--- src/rtl/lift_scheduler.sv ---
// Elevator floor-request scheduler: latches button requests, picks the travel
// direction by SCAN, steps the car one floor at a time and runs the door handshake.
module lift_scheduler #(
  parameter int unsigned FLOORS        = 8,
  parameter int unsigned FW            = 3,
  parameter int unsigned MOVE_TIME     = 16,
  parameter int unsigned DOOR_HOLD     = 32,
  parameter int unsigned CLOSE_TIMEOUT = 64
) (
  input  logic              clk,
  input  logic              rst,
  input  logic [FLOORS-1:0] req_in,
  input  logic              close_signal,
  output logic              open_signal,
  output logic              move_up,
  output logic              move_down,
  output logic [FW-1:0]     cur_floor,
  output logic              dir_up,
  output logic [FLOORS-1:0] req_pending,
  output logic              busy
);

  localparam int unsigned MoveW = (MOVE_TIME > 1) ? $clog2(MOVE_TIME) : 1;
  localparam int unsigned HoldW = (DOOR_HOLD > 1) ? $clog2(DOOR_HOLD) : 1;
  localparam int unsigned WaitW = (CLOSE_TIMEOUT > 1) ? $clog2(CLOSE_TIMEOUT) : 1;

  localparam logic [MoveW-1:0] MoveLast = MoveW'(MOVE_TIME - 1);
  localparam logic [HoldW-1:0] HoldLast = HoldW'(DOOR_HOLD - 1);
  localparam logic [WaitW-1:0] WaitLast = WaitW'(CLOSE_TIMEOUT - 1);

  typedef enum logic [2:0] {
    StIdle,
    StMove,
    StOpen,
    StClosing,
    StDecide
  } state_e;

  state_e            state_q, state_d;
  logic [FW-1:0]     floor_q, floor_d;
  logic              dir_q, dir_d;
  logic [FLOORS-1:0] pend_q, pend_d;
  logic [MoveW-1:0]  move_cnt_q, move_cnt_d;
  logic [HoldW-1:0]  hold_cnt_q, hold_cnt_d;
  logic [WaitW-1:0]  wait_cnt_q, wait_cnt_d;
  logic              close_prev_q;

  logic              above, below, here;
  logic              req_here, close_fall;
  logic              scan_dir;
  logic [FW-1:0]     step_floor;
  logic [FLOORS-1:0] latch_mask;

  // Request summary relative to the car, from the registered request set only.
  always_comb begin
    above = 1'b0;
    below = 1'b0;
    for (int unsigned i = 0; i < FLOORS; i++) begin
      if (pend_q[i] && (FW'(i) > floor_q)) begin
        above = 1'b1;
      end
      if (pend_q[i] && (FW'(i) < floor_q)) begin
        below = 1'b1;
      end
    end
  end

  assign here       = pend_q[floor_q];
  assign req_here   = req_in[floor_q];
  assign close_fall = close_prev_q & ~close_signal;
  // Keep the current direction while work remains that way, otherwise turn toward it.
  assign scan_dir   = (dir_q ? above : below) ? dir_q : above;
  assign step_floor = dir_q ? (floor_q + FW'(1)) : (floor_q - FW'(1));

  always_comb begin
    state_d    = state_q;
    floor_d    = floor_q;
    dir_d      = dir_q;
    move_cnt_d = move_cnt_q;
    hold_cnt_d = hold_cnt_q;
    wait_cnt_d = wait_cnt_q;

    case (state_q)
      StIdle: begin
        if (here) begin
          state_d    = StOpen;
          hold_cnt_d = '0;
        end else if (above || below) begin
          state_d    = StMove;
          dir_d      = scan_dir;
          move_cnt_d = '0;
        end
      end

      StMove: begin
        if (move_cnt_q == MoveLast) begin
          move_cnt_d = '0;
          floor_d    = step_floor;
          if (pend_q[step_floor]) begin
            state_d    = StOpen;
            hold_cnt_d = '0;
          end
        end else begin
          move_cnt_d = move_cnt_q + MoveW'(1);
        end
      end

      StOpen: begin
        if (req_here) begin
          hold_cnt_d = '0;
        end else if (hold_cnt_q == HoldLast) begin
          state_d    = StClosing;
          hold_cnt_d = '0;
          wait_cnt_d = '0;
        end else begin
          hold_cnt_d = hold_cnt_q + HoldW'(1);
        end
      end

      StClosing: begin
        // A button press at this floor beats a simultaneous close completion.
        if (req_here) begin
          state_d    = StOpen;
          hold_cnt_d = '0;
        end else if (close_fall) begin
          state_d    = StDecide;
        end else if (wait_cnt_q == WaitLast) begin
          state_d    = StOpen;
          hold_cnt_d = '0;
        end else begin
          wait_cnt_d = wait_cnt_q + WaitW'(1);
        end
      end

      StDecide: begin
        if (above || below) begin
          state_d    = StMove;
          dir_d      = scan_dir;
          move_cnt_d = '0;
        end else begin
          state_d    = StIdle;
        end
      end

      default: begin
        state_d = StIdle;
      end
    endcase
  end

  // The floor being served never latches its own button; presses there re-open the door.
  always_comb begin
    latch_mask = '1;
    if ((state_q == StOpen) || (state_q == StClosing)) begin
      latch_mask[floor_q] = 1'b0;
    end
    if (state_d == StOpen) begin
      latch_mask[floor_d] = 1'b0;
    end
    pend_d = (pend_q | req_in) & latch_mask;
  end

  always_ff @(posedge clk) begin
    if (rst) begin
      state_q      <= StIdle;
      floor_q      <= '0;
      dir_q        <= 1'b1;
      pend_q       <= '0;
      move_cnt_q   <= '0;
      hold_cnt_q   <= '0;
      wait_cnt_q   <= '0;
      close_prev_q <= 1'b0;
    end else begin
      state_q      <= state_d;
      floor_q      <= floor_d;
      dir_q        <= dir_d;
      pend_q       <= pend_d;
      move_cnt_q   <= move_cnt_d;
      hold_cnt_q   <= hold_cnt_d;
      wait_cnt_q   <= wait_cnt_d;
      close_prev_q <= close_signal;
    end
  end

  assign open_signal = (state_q == StOpen);
  assign move_up     = (state_q == StMove) && dir_q;
  assign move_down   = (state_q == StMove) && !dir_q;
  assign cur_floor   = floor_q;
  assign dir_up      = dir_q;
  assign req_pending = pend_q;
  assign busy        = (state_q != StIdle);

  // Motor and door drives never overlap and the car stays inside the shaft.
  drive_exclusive_a : assert property (@(posedge clk) disable iff (rst)
    $onehot0({open_signal, move_up, move_down}));
  floor_in_range_a : assert property (@(posedge clk) disable iff (rst)
    (32'(cur_floor) < FLOORS));

endmodule

--- config.mk ---
export PLATFORM = ihp-sg13g2
export DESIGN_NAME = lift_scheduler
export DESIGN_NICKNAME = d
export VERILOG_FILES = /design/src/rtl/lift_scheduler.sv
export SDC_FILE = /design/constraint.sdc
export NUM_CORES = 1
export LEC_CHECK = 0
export BUFFER_PORTS_ARGS = -buffer_cell sg13g2_buf_2
export CORE_MARGIN = 24
export CORE_UTILIZATION = 60
export DETAILED_ROUTE_END_ITERATION = 10
export PLACE_DENSITY = 0.9
export SETUP_SLACK_MARGIN = 0.1
export SLEW_MARGIN = 20
export SYNTH_ARGS = -nofsm -noshare
export SYNTH_HDL_FRONTEND = slang
export SYNTH_SLANG_ARGS = --single-unit
--- constraint.sdc ---
create_clock -name clk -period 2 [get_ports clk]
set_input_delay 0 -clock clk [delete_from_list [all_inputs] [get_ports clk]]
set_output_delay 0 -clock clk [all_outputs]
set_load 0.01 [all_outputs]
==> qor.yml <==
logic_synthesis:
  avgSynthCellArea_um2: 15.0
  yosysUniqueCellTypes: 32
  yosys_warnings: 1
  ys_seq_elements: 31
  synthFlopType: "dfrbpq_1"
  syn_area_mm2: 0.00411
  synth-seq-area-share_pct: 37.0
  synthCells: 274
sta:
  finalHoldViolations: 0
  finalSetupTns_ns: 0
  final-setup-viol-count: 0
  fin_crit_sh_pct: 90.2
  drv_slew: 0
  fmax_mhz: 554
  rsz0062_at_grt: "false"
  skew_ns: 0.00589
  post-route-min-period_ns: 1.80
  whs_ns: 0.0155
  worst_pin_slew_ns: 0.311
  drv_fanout: 0
  setup_ws_ns: 0.196
  relSlewSlack_pct: 87.6
power_and_ir_drop:
  swShare_pct: 21.9
  vdd_drop_max_v: 0.00248
  clkPwrFrac_pct: 20.9
  power.total_uw: 1460
  intPower_uw: 1140
  seq_power_share_pct: 61.5
  combPwrFrac_pct: 17.6
  pwr_density_cell_mw_per_mm2: 306
  p_switching_uw: 321
  power.leakage_uw: 0.139
clocking:
  clockRootBuffer: "buf_4"
  cts_tree: "done"
  cts_htree_levels: 3
  clk_path_buf_depth: 2
  cts.clk_slew.worst_paths_ns: 0.04
  numCtsBuffers: 9
  clock_latency_ns: 0.22
  cts_sinks: 31
floorplan:
  rows: 21
  die_w_um: 131
  die_area_mm2: 0.0171
  die_h_um: 131
  nWellTaps: 0
  core-area_mm2: 0.00655
  start_util_pct: 62.7
  ios: 27
worst_setup_path:
  critPathTopFamily: "compound AO/OA/AOI/OAI gates"
  r2r_start: "cur_floor[0]$_SDFF_PP0_"
  crit_buf_inv: 3
  rr_worst_depth: 10
  crit_path_max_fanout: 7
  reg2reg_to: "req_pending[3]$_SDFF_PP0_"
  cpMostUsedCell: "buf_2"
  crit_slowest_cell: "dfrbpq_1"
  worstPathArrival_ns: 1.87
  crit_path_start_kind: "register"
  path_depth: 10
  cp-end-kind: "register"
  crit_required_ns: 2.07
  cp_cell_sequence: "buf_2 > buf_2 > mux2_1 > a22oi_1 > a21oi_1 > nor2b_2 > a221oi_1 > buf_2 > and3_2 > a221oi_1"
  cp_slowest_stage_delay_ns: 0.27
  crit_type: "reg2reg"
  regToRegSetupSlack_ns: 0.20
detailed_routing:
  route.metal4.wl_um: 562
  via_per_inst: 6.44
  first_pass_iters: 4
  drcViolationCount: 0
  vias: 2317
  wl_metal3_mm: 3.80
  top_layer_used: "Metal5"
  drtIter0Drc: 211
  routedWlPerCell_um: 24.2
  metal2_length_mm: 4.26
  ant_nets: 0
  totalWireLength_mm: 8.69
placement:
  pre_cts_ws_ns: 0.118
  dp_cells: 334
  place.gp.congestion: 0.508
  io_buffer_count: 26
  dpl.hpwl_mm: 6.36
global_route:
  grt_pass1_vias: 2285
  grt-ovfl-total: 0
  antenna_found_initial: 0
  grt_max_degree: 9
  grt_first_pass_wirelength_mm: 13.9
  grtUsageTotal_pct: 6.98
cells_and_area:
  drive_gt1_share_pct: 13.3
  antennaDiodeCount: 0
  layoutNonFillerInstCount: 360
  layout_common_cells: "buf_2 (36), dfrbpq_1 (31), tiehi (31)"
  fin_nets: 372
  final_common_cell: "buf_2"
  syn_to_final_growth_pct: 16.5
min_path:
  hold_start: "req_in[0]"
  hold_end: "req_pending[0]$_SDFF_PP0_"
  min_path_cells: 3
  min_path_type: "in2reg"
outcome:
  status: "finished clean"
run:
  maxCapViolCount: 0
## cells in the mapped netlist, types with 6 or more instances
cell	n	area, um2
nand4_1	8	87.1
a221oi_1	13	189
inv_1	12	65.3
and2_1	7	63.5
nand3_1	8	72.6
nand3b_1	6	76.2
xnor2_1	6	87.1
mux2_1	9	163
nor2_1	27	196
nor2b_1	12	109
nand2_1	25	181
dfrbpq_1	31	1520
o21ai_1	25	227
buf_1	6	43.5
nor3_1	8	72.6
a21oi_1	26	236
a21o_1	7	88.9
## per-stage QoR
step | util (%) | cell area (um2)
after detailed placement | 67.6 | 4430
after global placement | 67.6 | 4430
after global routing | 73.0 | 4780
after CTS | 72.0 | 4720
after floorplan | - | 4330
final | 73.0 | 4780
## tightest hold or removal path, delay by kind of cell
family | cells | cell delay [ns]
AO/OA/AOI/OAI | 2 | 0.13
buffers and inverters | 1 | 0.06
## state kept, by name (all words and copies together) (netlist names)
name,count
req_pending,8
wait_cnt_q,6
hold_cnt_q,5
move_cnt_q,4
cur_floor,3
state_q,3
close_prev_q,1
dir_up,1
## final cells by class
cell class	instances	area, um2
Multi-Input combinational cell	213	2240
Fill cell	291	1770
Sequential cell	31	1520
Timing Repair Buffer	63	604
Tie cell	31	225
Clock buffer	9	131
Inverter	12	65.3
Clock inverter	1	5.44
## power by group through the flow
| stage | clock (uW) | sequential (uW) | combinational [uW] |
|---|---|---|---|
| after floorplan | 0 | 901 | 156 |
| after global placement | 0 | 906 | 221 |
| after detailed placement | 0 | 908 | 226 |
| after CTS | 316 | 899 | 237 |
| after global routing | 340 | 903 | 285 |
| final | 306 | 900 | 258 |
## per-layer routing
metal	vias to the layer above	track usage, %
Metal1	1153	-
Metal3	116	11.0
Metal4	9	0.159
Metal2	1039	17.4
Metal5	-	0.124
## worst max-delay path by stage
stage | start | to | slack [ns]
detailed placement | cur_floor[0]$_SDFF_PP0_ | req_pending[3]$_SDFF_PP0_ | 0.12
global placement | cur_floor[0]$_SDFF_PP0_ | req_pending[1]$_SDFF_PP0_ | 0.18
finish | cur_floor[0]$_SDFF_PP0_ | req_pending[3]$_SDFF_PP0_ | 0.20
global route | cur_floor[0]$_SDFF_PP0_ | req_pending[3]$_SDFF_PP0_ | 0.08
floorplan | cur_floor[0]$_SDFF_PP0_ | req_pending[4]$_SDFF_PP0_ | 0.48
CTS | cur_floor[0]$_SDFF_PP0_ | req_pending[3]$_SDFF_PP0_ | 0.10
## cell families (layout without fill, tap and decap cells)
kind of cell	after synthesis	in the layout	share of synthesized area (%)
multiplexers	12	12	6.76
AO/OA/AOI/OAI	75	75	19.1
flip-flops	31	31	37.0
AND/OR/NAND/NOR	119	119	26.0
buffers and inverters	29	85	8.53
other	1	31	0.177
XOR/XNOR	7	7	2.47
## what timing repair did
item                                    4_1_cts  5_1_grt
setup buffers                                 0        7
hold buffers                                  9        0
endpoints found under the setup margin        0       12
gates resized for setup                       0        6
hold endpoints to repair                     12        0
(Power assumes the default switching activity.)
